===== src/rtl/program_loader.sv =====
// Program memory loader: accepts a header/data/checksum byte stream, packs it into 16-bit words
// and holds the CPU core in reset until a verified image is in place.
module program_loader #(
    parameter int unsigned PC_WIDTH = 6
) (
    input  logic                clock,
    input  logic                reset,
    input  logic                start,
    input  logic [7:0]          in_byte,
    input  logic                in_valid,
    output logic                in_ready,
    output logic                pm_we,
    output logic [PC_WIDTH-1:0] pm_addr,
    output logic [15:0]         pm_wdata,
    output logic                core_hold,
    output logic                done,
    output logic                error,
    output logic [PC_WIDTH:0]   words_loaded
);

    localparam int unsigned MaxHdr = (1 << PC_WIDTH) - 1;

    typedef enum logic [2:0] {
        StIdle,
        StHdr,
        StHi,
        StLo,
        StChk,
        StDone,
        StErr
    } state_e;

    state_e            state;
    logic [PC_WIDTH:0] hdr;
    logic [7:0]        chk;
    logic [7:0]        hi_byte;
    logic              xfer;
    logic              last_word;

    assign xfer = in_valid && in_ready;
    // pm_addr already points at the word being assembled when its low byte arrives
    assign last_word = (hdr == {1'b0, pm_addr});

    always_ff @(posedge clock or negedge reset) begin
        if (!reset) begin
            state        <= StIdle;
            in_ready     <= 1'b0;
            pm_we        <= 1'b0;
            pm_addr      <= '0;
            pm_wdata     <= '0;
            core_hold    <= 1'b1;
            done         <= 1'b0;
            error        <= 1'b0;
            words_loaded <= '0;
            hdr          <= '0;
            chk          <= '0;
            hi_byte      <= '0;
        end else begin
            pm_we <= 1'b0;
            // Advance the write pointer the cycle after each write; hold at the top after a full load
            if (pm_we) begin
                if (pm_addr != '1) begin
                    pm_addr <= pm_addr + 1'b1;
                end
                words_loaded <= words_loaded + 1'b1;
            end

            case (state)
                StIdle, StDone, StErr: begin
                    if (start) begin
                        state        <= StHdr;
                        in_ready     <= 1'b1;
                        core_hold    <= 1'b1;
                        done         <= 1'b0;
                        error        <= 1'b0;
                        words_loaded <= '0;
                        pm_addr      <= '0;
                        chk          <= '0;
                    end
                end
                StHdr: begin
                    if (xfer) begin
                        if (32'(in_byte) > MaxHdr) begin
                            state    <= StErr;
                            in_ready <= 1'b0;
                            error    <= 1'b1;
                        end else begin
                            hdr   <= (PC_WIDTH + 1)'(in_byte);
                            chk   <= chk ^ in_byte;
                            state <= StHi;
                        end
                    end
                end
                StHi: begin
                    if (xfer) begin
                        hi_byte <= in_byte;
                        chk     <= chk ^ in_byte;
                        state   <= StLo;
                    end
                end
                StLo: begin
                    if (xfer) begin
                        chk      <= chk ^ in_byte;
                        pm_we    <= 1'b1;
                        pm_wdata <= {hi_byte, in_byte};
                        state    <= last_word ? StChk : StHi;
                    end
                end
                StChk: begin
                    if (xfer) begin
                        in_ready <= 1'b0;
                        if (in_byte == chk) begin
                            state     <= StDone;
                            done      <= 1'b1;
                            core_hold <= 1'b0;
                        end else begin
                            state <= StErr;
                            error <= 1'b1;
                        end
                    end
                end
                default: begin
                    state    <= StIdle;
                    in_ready <= 1'b0;
                end
            endcase
        end
    end

endmodule


===== config.mk =====
export PLATFORM = ihp-sg13g2
export DESIGN_NAME = program_loader
export DESIGN_NICKNAME = d
export VERILOG_FILES = /design/src/rtl/program_loader.sv
export SDC_FILE = /design/constraint.sdc
export NUM_CORES = 1
export LEC_CHECK = 0
export ABC_AREA = 1
export BUFFER_PORTS_ARGS = -buffer_cell sg13g2_buf_2
export CORE_MARGIN = 18
export CORE_UTILIZATION = 51
export DETAILED_ROUTE_END_ITERATION = 7
export PLACE_DENSITY = 0.78
export SYNTH_ARGS = -nofsm -noshare
export SYNTH_HDL_FRONTEND = slang
export SYNTH_SLANG_ARGS = --single-unit

===== constraint.sdc =====
create_clock -name clock -period 1 [get_ports clock]
set_input_delay 0.2 -clock clock [delete_from_list [all_inputs] [get_ports clock]]
set_output_delay 0.2 -clock clock [all_outputs]
set_load 0.005 [all_outputs]

===== ihp-sg13g2_excerpts/config.mk =====
# From ihp-sg13g2/config.mk (excerpt)
# The design's config.mk overrides what is set with ?=.
export DONT_USE_CELLS += \
sg13g2_lgcp_1 \
sg13g2_sighold \
sg13g2_slgcp_1 \
sg13g2_dfrbp_2
export CORE_MARGIN ?= 17.5
export PLACE_DENSITY ?= 0.65
export MIN_ROUTING_LAYER    ?= Metal2
export MAX_ROUTING_LAYER    ?= Metal5

===== ihp-sg13g2_excerpts/tech.lef =====
# From ihp-sg13g2/lef/sg13g2_tech.lef (excerpt)
LAYER Metal2
  TYPE ROUTING ;
  DIRECTION VERTICAL ;
  PITCH 0.48 ;
  WIDTH 0.20 ;
END Metal2
LAYER Metal3
  TYPE ROUTING ;
  DIRECTION HORIZONTAL ;
  PITCH 0.42 ;
  WIDTH 0.20 ;
END Metal3
LAYER Metal4
  TYPE ROUTING ;
  DIRECTION VERTICAL ;
  PITCH 0.48 ;
  WIDTH 0.20 ;
END Metal4
LAYER Metal5
  TYPE ROUTING ;
  DIRECTION HORIZONTAL ;
  PITCH 0.42 ;
  WIDTH 0.20 ;
END Metal5
# From ihp-sg13g2/lef/sg13g2_stdcell.lef (excerpt)
SITE CoreSite
  CLASS CORE ;
  SIZE 0.48 BY 3.78 ;
END CoreSite

===== ihp-sg13g2_excerpts/setRC.tcl =====
# From ihp-sg13g2/setRC.tcl (excerpt)
# Resistance in kohm and capacitance in pF, per um of wire. Final timing uses extracted values instead.
set_layer_rc -layer Metal2 -resistance 2.53519E-03 -capacitance 1.69121E-04
set_layer_rc -layer Metal3 -resistance 1.54329E-03 -capacitance 1.82832E-04
set_layer_rc -layer Metal4 -resistance 6.31424E-04 -capacitance 1.66454E-04
set_layer_rc -layer Metal5 -resistance 6.84051E-04 -capacitance 8.57431E-05
set_wire_rc -signal -resistance 2.07259E-03 -capacitance 1.73072E-04
set_wire_rc -clock -resistance 2.48603E-03 -capacitance 1.44812E-04

===== ihp-sg13g2_excerpts/cells.lib =====
/* Parts of the Liberty data used for synthesis and timing (excerpt, values as in the source).
   Cells: for some kinds of gate, the type with the most total area after synthesis of the first
   run. Some cells of the worst setup path after synthesis of the first run are included. Delay
   tables are given for some arcs of that path. Further tables are examples, with their first few
   index points only. Other cells, attributes and tables are omitted. */
/* ihp-sg13g2/lib/sg13g2_stdcell_typ_1p20V_25C.lib */
library (sg13g2_stdcell_typ_1p20V_25C) {
  delay_model : table_lookup;
  capacitive_load_unit (1,pf);
  leakage_power_unit : "1pW";
  time_unit : "1ns";
  voltage_unit : "1V";
  nom_temperature : 25;
  nom_voltage : 1.2;
  operating_conditions (sg13g2_stdcell_typ_1p20V_25C) {
    process : 1;
    temperature : 25;
    voltage : 1.2;
  }
  lu_table_template (TIMING_DELAY_7x7ds1) {
    variable_1 : input_net_transition;
    variable_2 : total_output_net_capacitance;
  }
  power_lut_template (passive_POWER_7x1ds1) {
    variable_1 : input_transition_time;
  }
  cell (sg13g2_and3_2) {
    area : 12.7008;
    pin (X) {
      direction : "output";
      function : "(A*B*C)";
      timing () {
        related_pin : "A";
        timing_sense : positive_unate;
        timing_type : combinational;
        cell_rise (TIMING_DELAY_7x7ds1) {
          index_1 ("0.0186, 0.0966, 0.174, 0.3294, 0.6408, 1.263, 2.5074");
          index_2 ("0.001, 0.0468, 0.078, 0.1296, 0.216, 0.36, 0.6");
          values ( \
            "0.112059, 0.200639, 0.246412, 0.319318, 0.439846, 0.640213, 0.973337", \
            "0.146686, 0.235933, 0.281374, 0.354278, 0.474819, 0.675016, 1.0095", \
            "0.174149, 0.264959, 0.310535, 0.383487, 0.504246, 0.704452, 1.03868", \
            "0.216116, 0.310675, 0.356598, 0.429136, 0.549971, 0.750196, 1.08408", \
            "0.27672, 0.378962, 0.424422, 0.496783, 0.616523, 0.815565, 1.14877", \
            "0.358512, 0.476624, 0.524906, 0.5966, 0.716729, 0.914804, 1.24701", \
            "0.473982, 0.614811, 0.668613, 0.74054, 0.859876, 1.05875, 1.39216" \
          );
        }
      }
    }
    pin (A) {
      direction : "input";
      capacitance : 0.00255446;
    }
    pin (B) {
      direction : "input";
      capacitance : 0.00252396;
    }
    pin (C) {
      direction : "input";
      capacitance : 0.00252784;
    }
  }
  cell (sg13g2_dfrbpq_1) {
    area : 48.9888;
    cell_leakage_power : 510.516;
    pin (Q) {
      direction : "output";
      function : "IQ";
    }
    pin (CLK) {
      direction : "input";
      capacitance : 0.00276968;
      internal_power () {
        rise_power (passive_POWER_7x1ds1) {
          index_1 ("0.0186, 0.0966");
          values ( \
            "0.0110468, 0.0106605" \
          );
        }
      }
    }
    pin (D) {
      direction : "input";
      capacitance : 0.00141962;
    }
    pin (RESET_B) {
      direction : "input";
      capacitance : 0.00508666;
    }
    ff (IQ,IQN) {
      clear : "RESET_B'";
      clocked_on : "CLK";
      next_state : "D";
    }
  }
  cell (sg13g2_nand2_1) {
    area : 7.2576;
    cell_leakage_power : 81.2456;
    pin (Y) {
      direction : "output";
      function : "!(A*B)";
    }
    pin (A) {
      direction : "input";
      capacitance : 0.00288593;
    }
    pin (B) {
      direction : "input";
      capacitance : 0.00297812;
    }
  }
  cell (sg13g2_nor2_1) {
    area : 7.2576;
    cell_leakage_power : 82.9235;
    pin (Y) {
      direction : "output";
      function : "!(A+B)";
    }
    pin (A) {
      direction : "input";
      capacitance : 0.00304068;
    }
    pin (B) {
      direction : "input";
      capacitance : 0.00291906;
    }
  }
  cell (sg13g2_o21ai_1) {
    area : 9.072;
    cell_leakage_power : 126.64;
    pin (Y) {
      direction : "output";
      function : "!((A1+A2)*B1)";
      timing () {
        related_pin : "A2";
        timing_sense : negative_unate;
        timing_type : combinational;
        cell_rise (TIMING_DELAY_7x7ds1) {
          index_1 ("0.0186, 0.0966, 0.174, 0.3294, 0.6408, 1.263, 2.5074");
          index_2 ("0.001, 0.0234, 0.039, 0.0648, 0.108, 0.18, 0.3");
          values ( \
            "0.0584838, 0.216364, 0.323736, 0.501108, 0.797254, 1.29094, 2.11355", \
            "0.0878974, 0.251992, 0.359716, 0.537206, 0.834034, 1.32767, 2.1505", \
            "0.108542, 0.286795, 0.394957, 0.572486, 0.869307, 1.3633, 2.186", \
            "0.138326, 0.351492, 0.466028, 0.646014, 0.942668, 1.43697, 2.25916", \
            "0.182284, 0.454787, 0.590403, 0.787454, 1.09313, 1.58775, 2.4096", \
            "0.246029, 0.602823, 0.773941, 1.01491, 1.36082, 1.8818, 2.7062", \
            "0.341258, 0.812032, 1.03885, 1.34698, 1.78162, 2.39048, 3.28783" \
          );
        }
      }
    }
    pin (A1) {
      direction : "input";
      capacitance : 0.00337155;
    }
    pin (A2) {
      direction : "input";
      capacitance : 0.0033406;
    }
    pin (B1) {
      direction : "input";
      capacitance : 0.00320963;
    }
  }
}

---- Use of the excerpt's cells after synthesis of the first run ----
instances and area
  cell                           count  area of all instances (um^2)
  dfrbpq_1                       60     2939.3
  nand2_1                        58     420.9
  o21ai_1                        28     254.0
  nor2_1                         25     181.4
  and3_2                         1      12.7
  types not in the excerpt (20)  121    1215.6
  all cells                      293    5024.1

---- Cell delays on the worst setup path before layout of the first run ----
OpenSTA, ideal clock, no wires.
start of the path
  kind .................................... flip-flop to flip-flop
  clock arrival at the launching flip-flop .. 0.0000 ns
arcs
  cell      pins    edges       slew at the input (ns)  fanout  load (pF)  cell delay (ns)
  dfrbpq_1  CLK->Q  rise->rise  0.0000                  5       0.0292     0.2285
  nor2_2    A->Y    rise->fall  0.1262                  2       0.0110     0.0758
  nand2_2   A->Y    fall->rise  0.0487                  4       0.0147     0.0502
  inv_1     A->Y    rise->fall  0.0581                  6       0.0197     0.0845
  nor2_2    A->Y    fall->rise  0.0715                  2       0.0058     0.0708
  and3_2    A->X    rise->rise  0.0470                  2       0.0114     0.1448
  nand2_2   A->Y    rise->fall  0.0501                  8       0.0252     0.0939
  o21ai_1   A2->Y   fall->rise  0.0889                  1       0.0014     0.0880
end of the path
  data arrival time ....................... 0.8364 ns
  data required time ...................... 0.8707 ns
  slack ................................... 0.0343 ns

==> results of run 1 <==
## cells in the mapped netlist (all sizes together) (5+ instances only)
master  number  area share [%]
nand2       67              10
dfrbpq      60              59
inv         32             3.6
nor2        31             4.9
o21ai       28             5.1
nor3        14             2.7
a21oi       13             2.3
xnor2       12             3.5
nand3        9             1.6
mux2         8             2.9
buf          5             1.3
nor2b        5             1.0
## per-layer routing
layer / global-route usage [%] / vias to the layer above / share of wire [%] / wire (um)
Metal1: - / 1263 / - / -
Metal2: 19.3 / 1002 / 56 / 5470
Metal3: 11.3 / 62 / 40 / 3910
Metal4: 0 / 2 / 3.7 / 361
Metal5: 0 / - / 0.031 / 3
## cells by family after synthesis
group | share of synthesized area, %
simple gates | 21.4
flops | 58.5
compound gates | 7.69
buf+inv | 4.88
xor+xnor | 4.62
mux | 2.89
## how the worst min path moves through the flow
stage	endpoint	slack [ps]
finish	pm_addr[3]$_DFF_PN0_	40
global route	pm_addr[3]$_DFF_PN0_	6
CTS	pm_addr[3]$_DFF_PN0_	20
detailed placement	hdr[6]$_DFFE_PN0P_	270
global placement	hdr[6]$_DFFE_PN0P_	270
floorplan	hdr[6]$_DFFE_PN0P_	250
## area by class of cell
class / count / area (um^2) / area share, %
Sequential cell: 60 / 2950 / 43.7
Multi-Input combinational cell: 196 / 1990 / 29.5
Timing Repair Buffer: 121 / 1210 / 17.9
Clock buffer: 17 / 392 / 5.80
Inverter: 32 / 187 / 2.77
Clock inverter: 4 / 21.8 / 0.322
## cells in the final DEF (no fill, tap or decap)
cell type and count:
buf_1 56, dfrbpq_1 53, buf_2 50, nand2_1 48, inv_1 31, o21ai_1 28
buf_8 27, nand2_2 19, nor2_2 17, nor2_1 14, xnor2_1 12, nand3_1 9
a21oi_1 8, nor3_1 8, mux2_1 8, dfrbpq_2 7, nor3_2 6, a21oi_2 5
inv_2 4, xor2_1 4, buf_4 4, nor2b_2 3, nor2b_1 2, nor4_2 1
nand2b_1 1, a221oi_1 1, and2_1 1, inv_4 1, and3_2 1, buf_16 1
## flip-flops by register name, summed over array words and instances, names as in the netlist
signal	flops
chk	8
core_hold	1
done	1
error	1
hdr	7
hi_byte	8
in_ready	1
pm_addr	6
pm_wdata	16
pm_we	1
state	3
words_loaded	7
## metrics by stage
stage,cells,setup TNS (ps)
2_1_floorplan,293,0
3_3_place_gp,396,-1030
3_5_place_dp,396,-2080
4_1_cts,419,-57.3
5_1_grt,430,-2440
6_report,430,-152
## worst reg2reg max path, stage by stage (launching register included)
cell	delay, ps
dfrbpq_2	220
nor2_2	90
nand2_2	110
nand2_2	60
nor2_2	50
inv_1	80
nand2_2	140
buf_1	110
o21ai_1	70
## power groups by stage
| stage | logic (mW) | clock network [mW] | registers (mW) |
|---|---|---|---|
| after global placement | 2.12 | 0 | 4.91 |
| after global routing | 2.89 | 2.05 | 5.04 |
| after detailed placement | 2.22 | 0 | 4.93 |
| final | 2.59 | 1.90 | 4.95 |
| after CTS | 2.27 | 1.93 | 4.92 |
| after floorplan | 1.26 | 0 | 4.87 |
## repair_timing
action,CTS,global route
setup buffers,2,11
gates resized for setup,10,53
setup endpoints to repair,49,55
pin swaps,5,16
==> metrics, run 1 <==
fillers about 450; dpl hpwl 7030 um; failing checks max-fanout violations, negative setup slack; WL/cell 22.7 um; RePlAce Congestion 0.480; DP Area 5890 um^2; final instance area 6760 um^2; internal reg-to-reg setup slack -40 ps; drt total wl 9740 um; Worst EP arrival ~1300 ps; H-tree Lvls 4; clk_skew roughly 11 ps; type of the worst setup path reg -> reg; Max-Cap Viols 0; largest net degree at the start of global routing 17; reg2reg start state[0]$_DFFE_PN0P_; sequential area share after synthesis 58.5%; Mapped Area between 5000 and 6000 um^2; # diodes 0; Static Leak 235 nW; antenna-violating nets left 0; tap cells 0; status complete, but fails checks; Layout Nets 440; Via density 5.42; yosys warns 1; CTS Buffer Depth 2; top_reg_cell synth dfrbpq_1; Synth Register Bits 60; Final min period ~1000 ps; total CTS buffers 17; grt total ovfl 0; first-pass GRT wire length 14400 um; hold depth 2; Clock transition at path regs 30 ps; fmax 958 MHz; CTS Hold Bufs 0; IO Pins 46; CP most frequent cell nand2_2; crit path to chk[4]$_DFFE_PN0P_; peak supply drop between 0.01 and 0.015 V; final core occ between 60 and 70%; setup violators final 11; Critical Path Start Type flop; P_int between 7 and 8 mW; Die Span Y 135 um; Placement Rows 26; synth unique cells 25; I/O Buffers 45; pre-CTS WS -108 ps; Post-Syn Area per Cell 17.1 um^2; number of global-route vias before repair 2330; RSZ-0062 raised after global routing yes; sw frac 25.3%; share of layout cells above drive strength 1 roughly a third; CP max-delay cell dfrbpq_2; min-delay src start; Hold WS around 35 ps; post-route clock period utilization 104%; max-fanout violation count 1; hold crit path type in -> reg; CP delay by family, top simple AND/OR/NAND/NOR gates; FF-to-FF path depth 8; Synth Instances 293; PwrDens approximately 1400 nW/um^2; core area 9720 um^2; Root Buffer Master buf_4; DIE AREA 18300 um^2; Total GRT Usage around 7.4%; total number of vias 2329; area grow syn2layout 34.5%; Seq pwr share 52.5%; final worst setup slack -43.9 ps; Clock Latency Late Sink roughly 340 ps; final hold vios 0; Sw Pwr 2.39 mW; CP Max Fanout 8; Post-route DRC 0; Max-slew headroom between 90% and 100%; initial core utilization 51.7%; CP cell instances nor2_2 -> nand2_2 -> nand2_2 -> nor2_2 -> inv_1 -> nand2_2 -> buf_1 -> o21ai_1; Worst-Margin Slew 206 ps; CTS Sinks 60; Syn Nets between 300 and 400; DR iter-0 viols 138; Critical path origin state[0]$_DFFE_PN0P_; CP max stage delay 220 ps; total power 9.44 mW; CTS tree built; DRT Pass-1 Iters 4; CP bufs+invs 2; r2r endpoint chk[4]$_DFFE_PN0P_; Slew Limit Fails 0; antenna violations before repair 0; Comb power frac 27.4%; part of the power in the clock network 20.1%; width of the die 135 um; CP Capture Type flop; Worst EP required ~1200 ps; cell depth of the worst setup path 8
(Power assumes the default switching activity.)
==> inputs of run 2 (changes only) <==
--- a/config.mk
+++ b/config.mk
@@ -10,7 +10,8 @@
 export CORE_MARGIN = 18
 export CORE_UTILIZATION = 51
 export DETAILED_ROUTE_END_ITERATION = 7
-export PLACE_DENSITY = 0.78
+export PLACE_DENSITY = 0.83
+export SETUP_SLACK_MARGIN = 0.02
 export SYNTH_ARGS = -nofsm -noshare
 export SYNTH_HDL_FRONTEND = slang
 export SYNTH_SLANG_ARGS = --single-unit
==> run 2 against run 1 <==
Effect of this change:
- the flow still finishes with violations (max-fanout violations, negative setup slack)
- critical endpoint is now words_loaded[2]$_DFF_PN0_
- utilization is 0.73 points lower
- worst setup slack lost 24 ps
- flip-flop and latch count stayed put
- largest power group unchanged
- worst hold slack better by 8.0 ps
- wire length is 1.6% higher
- critical path depth rose by 1
- clock-buffer cell count unchanged
- register-to-register slack worse by 20 ps
- sequential share of layout area grew 0.44 points
- fmax down 2.2%
- die area unchanged
==> metrics, run 2 (synthesis gave the netlist of run 1 again) <==
CTS Sinks 60; largest net degree at the start of global routing 17; total CTS buffers 17; drt total wl 9890 um; Die Span Y roughly 140 um; dpl hpwl 7160 um; Worst EP required 1210 ps; P_int 7.02 mW; DR iter-0 viols 192; share of layout cells above drive strength 1 34.3%; grt total ovfl 0; most frequent cells in the layout dfrbpq_1 (54), buf_2 (54), buf_1 (54); first-pass GRT wire length ~15000 um; final hold vios 0; CP max-delay cell dfrbpq_2; PwrDens around 1400 nW/um^2; Clock transition at path regs approximately 30 ps; CP Max Fanout 5; setup violators final 18; IO Pins 46; max-fanout violation count 1; H-tree Lvls 4; Post-route DRC 0; Slew Limit Fails 0; Final min period 1070 ps; Clock Latency Late Sink around 330 ps; Non-Filler Instances 429; type of the worst setup path reg -> reg; core area 9720 um^2; CTS Hold Bufs 0; Critical path origin state[2]$_DFFE_PN0P_; clk_skew between 2 and 3 ps; Sw Pwr about 2.4 mW; sw frac 25.4%; I/O Buffers 45; status complete, but fails checks; DIE AREA 18300 um^2; CP cell instances buf_2 -> nand2_2 -> nand2_2 -> nor2_2 -> inv_2 -> nor2_2 -> buf_2 -> buf_8 -> nor3_2; most flop-heavy register pm_wdata; peak supply drop 0.0148 V; Hold WS 43.2 ps; Seq pwr share 52.7%; fmax about 940 MHz; DRT Pass-1 Iters 4; Worst EP arrival 1270 ps; CP Capture Type flop; Worst-Margin Slew around 260 ps; CP max stage delay roughly 210 ps; tap cells 0; Static Leak approximately 250 nW; fillers 421; Hold Crit Endpoint pm_addr[3]$_DFF_PN0_; area grow syn2layout 33.0%; number of global-route vias before repair 2357; Comb power frac 27.4%; CP bufs+invs 4; Max-Cap Viols 0; Total GRT Usage 7.48%; internal reg-to-reg setup slack -70 ps; dpl cells 394; hold crit path type in -> reg; hold depth 2; Max-slew headroom 89.5%; min-delay src start; reg2reg start state[2]$_DFFE_PN0P_; Top Registers pm_wdata x16, chk x8, hi_byte x8; width of the die around 140 um; # diodes 0; Critical Path Start Type flop; RSZ-0062 raised after global routing yes; Layout Nets 439; FF-to-FF path depth 9; antenna-violating nets left 0; Root Buffer Master buf_4; WL/cell 23.1 um; total number of vias 2342; Via density 5.46; final worst setup slack -67.4 ps; RePlAce Congestion 0.483; part of the power in the clock network 19.9%; CTS Buffer Depth 2; post-route clock period utilization 107%; CTS tree built; failing checks max-fanout violations, negative setup slack; Placement Rows 26; antenna violations before repair 0; initial core utilization between 50 and 60%; CP delay by family, top simple AND/OR/NAND/NOR gates; r2r endpoint words_loaded[2]$_DFF_PN0_; max reg flops 16
run 2: cell type report:
type                            count  area [um^2]  share of cell area [%]
Sequential cell                    60         2950                    44.1
Multi-Input combinational cell    196         1990                    29.8
Timing Repair Buffer              120         1140                    17.1
Clock buffer                       17          392                    5.86
Inverter                           32          189                    2.82
Clock inverter                      4         21.8                   0.326
run 2: worst max-delay path by stage:
stage,to,slack [ps],cells past startpoint
floorplan,chk[0]$_DFFE_PN0P_,30,7
global placement,words_loaded[5]$_DFF_PN0_,-90,8
detailed placement,words_loaded[6]$_DFF_PN0_,-110,8
CTS,state[2]$_DFFE_PN0P_,-10,9
global route,words_loaded[2]$_DFF_PN0_,-120,9
finish,words_loaded[2]$_DFF_PN0_,-70,9
run 2: worst reg2reg max path: stages (launching register included):
cell and delay (ps):
dfrbpq_2 210, buf_2 100, nand2_2 60, nand2_2 70
nor2_2 100, inv_2 70, nor2_2 110, buf_2 120
buf_8 80, nor3_2 40
run 2: timing repair:
action | 4_1_cts | 5_1_grt
setup endpoints to repair | 35 | 44
gates resized for setup | 17 | 36
setup buffers | 5 | 10
pin swaps | 5 | 16
run 2: power by group through the flow:
stage	Combinational, mW	Clock [mW]	Sequential, mW
final	2.58	1.88	4.96
after global routing	2.87	2.02	5.04
after CTS	2.32	1.91	4.94
after detailed placement	2.22	0	4.94
after global placement	2.12	0	4.92
after floorplan	1.26	0	4.87
run 2: routing by layer:
metal | GRT usage [%] | vias up | wire (um)
Metal1 | - | 1259 | -
Metal3 | 10.8 | 49 | 3800
Metal4 | 0.130 | 0 | 295
Metal2 | 20.1 | 1034 | 5800
Metal5 | 0 | - | 0
run 2: through the flow:
stage | utilization, % | area (um^2) | TNS (ps) | worst slack, ps | power (mW)
after global placement | 61.0 | 5930 | -1530 | -89.9 | 7.04
after global routing | 68.8 | 6680 | -2450 | -124 | 9.93
final | 68.8 | 6680 | -549 | -67.4 | 9.41
after detailed placement | 61.0 | 5930 | -2220 | -109 | 7.16
after floorplan | - | 5020 | 0 | 34.3 | 6.13
after CTS | 66.2 | 6430 | -11.6 | -11.2 | 9.16
==> inputs of run 3 (changes only) <==
--- a/config.mk
+++ b/config.mk
@@ -8,9 +8,9 @@
 export ABC_AREA = 1
 export BUFFER_PORTS_ARGS = -buffer_cell sg13g2_buf_2
 export CORE_MARGIN = 18
-export CORE_UTILIZATION = 51
+export CORE_UTILIZATION = 56
 export DETAILED_ROUTE_END_ITERATION = 7
-export PLACE_DENSITY = 0.83
+export PLACE_DENSITY = 0.86
 export SETUP_SLACK_MARGIN = 0.02
 export SYNTH_ARGS = -nofsm -noshare
 export SYNTH_HDL_FRONTEND = slang
==> constraint.sdc (replaced) <==
create_clock -name clock -period 1.1 [get_ports clock]
set_input_delay 0.22 -clock clock [delete_from_list [all_inputs] [get_ports clock]]
set_output_delay 0.22 -clock clock [all_outputs]
set_load 0.005 [all_outputs]
==> run 3 against run 2 <==
Effect of this change:
- the run ends with max-fanout violations unresolved
- clock skew hardly changed
- highest routed layer unchanged
- critical path depth stayed put
- final area is 8.4% lower
==> metrics, run 3 (synthesis gave the netlist of run 1 again) <==
I/O Buffers 45; PwrDens 1330 nW/um^2; RePlAce Congestion just under 0.5; Worst EP required 1290 ps; dpl hpwl approximately 6500 um; # diodes 0; status complete, but fails checks; initial core utilization 58.9%; Final min period 1050 ps; IO Pins between 40 and 50; total CTS buffers 17; Hold WS between 60 and 70 ps; most frequent cells in the layout nand2_1 (57), dfrbpq_1 (56), buf_2 (54); max-fanout violation count 1; Root Buffer Master buf_4; antenna-violating nets left 0; hold crit path type in -> reg; DP Area about 5600 um^2; setup violators final 0; Top Registers pm_wdata x16, chk x8, hi_byte x8; fmax 949 MHz; Comb power frac 23.8%; Placement Rows 24; CTS tree built; Clock Latency Late Sink 330 ps; tap cells 0; Static Leak 194 nW; Critical Path Start Type flop; post-route clock period utilization 95.8%; clk_skew 2.35 ps; Worst-Margin Slew roughly 250 ps; Worst EP arrival 1250 ps; WL/cell approximately 23 um; max reg flops 16; peak supply drop 0.0117 V; CP Capture Type flop; width of the die 131 um; failing checks max-fanout violations; CP Max Fanout 5; Die Span Y 131 um; Max-Cap Viols 0; antenna violations before repair 0; Slew Limit Fails 0; drt total wl 8950 um; final instance area around 6000 um^2; Seq pwr share approximately 55%; Total GRT Usage 7.53%; CTS Buffer Depth 2; number of global-route vias before repair roughly 2200; Layout Nets 401; total number of vias 2207; DR iter-0 viols 127; type of the worst setup path reg -> reg; H-tree Lvls 4; Via density 5.64; commonest non-fill, non-tap cell in the layout nand2_1; DIE AREA between 15000 and 20000 um^2; Sw Pwr 2.01 mW; part of the power in the clock network 21.1%; grt total ovfl 0; sw frac 24.7%; largest net degree at the start of global routing 17; CTS Hold Bufs 0; area grow syn2layout 21.9%; final hold vios 0; RSZ-0062 raised after global routing yes; total power 8.13 mW; first-pass GRT wire length 14100 um; most flop-heavy register pm_wdata; P_int just over 6 mW; Clock transition at path regs 30 ps; fillers between 300 and 400; Max-slew headroom 90.2%; DRT Pass-1 Iters 4; Post-route DRC 0; CTS Sinks 60; core area 8530 um^2; share of layout cells above drive strength 1 26.9%
run 3: through the flow:
step / utilization (%) / worst slack, ps / cells / TNS, ps
4_1_cts: 70.6 / 6.12 / 383 / 0
3_3_place_gp: 65.7 / 23.7 / 362 / 0
3_5_place_dp: 65.7 / -27.5 / 362 / -108
5_1_grt: 71.8 / -14.3 / 391 / -14.6
2_1_floorplan: - / 134 / 293 / 0
6_report: 71.8 / 45.9 / 391 / 0
run 3: worst paths after layout:
path                                 startpoint                        to  slack (ps)  cells after the start
setup / recovery           state[0]$_DFFE_PN0P_      state[0]$_DFFE_PN0P_          50                      9
hold reg to reg              hdr[6]$_DFFE_PN0P_        hdr[6]$_DFFE_PN0P_         280                      2
max in group asynchronous                 reset  pm_wdata[15]$_DFFE_PN0P_         600                      3
setup reg to reg           state[0]$_DFFE_PN0P_      state[0]$_DFFE_PN0P_          50                      9
hold / removal                            start      pm_addr[3]$_DFF_PN0_          70                      2
min in group asynchronous                 reset      in_ready$_DFFE_PN0P_         120                      1
run 3: worst max-delay path, cell delays in order, from the launching register on:
cell and delay [ps]:
dfrbpq_2 220, nor2_2 90, nand2_2 90, nand2_2 50, nor2_2 50, nand2_2 50, nand3_1 160, nor2_1 90
nand2_1 60, o21ai_1 50
run 3: per-layer routing:
layer | vias up | global-route usage (%) | wire, um | part of all wire, %
Metal1 | 1188 | - | - | -
Metal2 | 977 | 20.1 | 5000 | 56
Metal3 | 42 | 11.2 | 3720 | 42
Metal4 | 0 | 0 | 229 | 2.6
Metal5 | - | 0 | 0 | 0
run 3: final cells by class:
class,count,area [um^2],area share [%]
Clock buffer,17,392,6.40
Clock inverter,4,21.8,0.355
Inverter,32,183,2.99
Multi-Input combinational cell,196,1870,30.5
Sequential cell,60,2950,48.1
Timing Repair Buffer,82,717,11.7
run 3: what timing repair did:
action | in CTS | in global routing
hold endpoints to repair | 0 | 0
pin swaps | 0 | 4
setup endpoints to repair | 23 | 36
setup buffers | 0 | 8
resized for setup | 3 | 13
run 3: power by group through the flow:
stage	registers (mW)	logic (mW)	clock network [mW]
6_report	4.48	1.93	1.71
5_1_grt	4.55	2.17	1.83
4_1_cts	4.48	1.86	1.74
3_5_place_dp	4.48	1.83	0
3_3_place_gp	4.46	1.75	0
2_1_floorplan	4.42	1.15	0
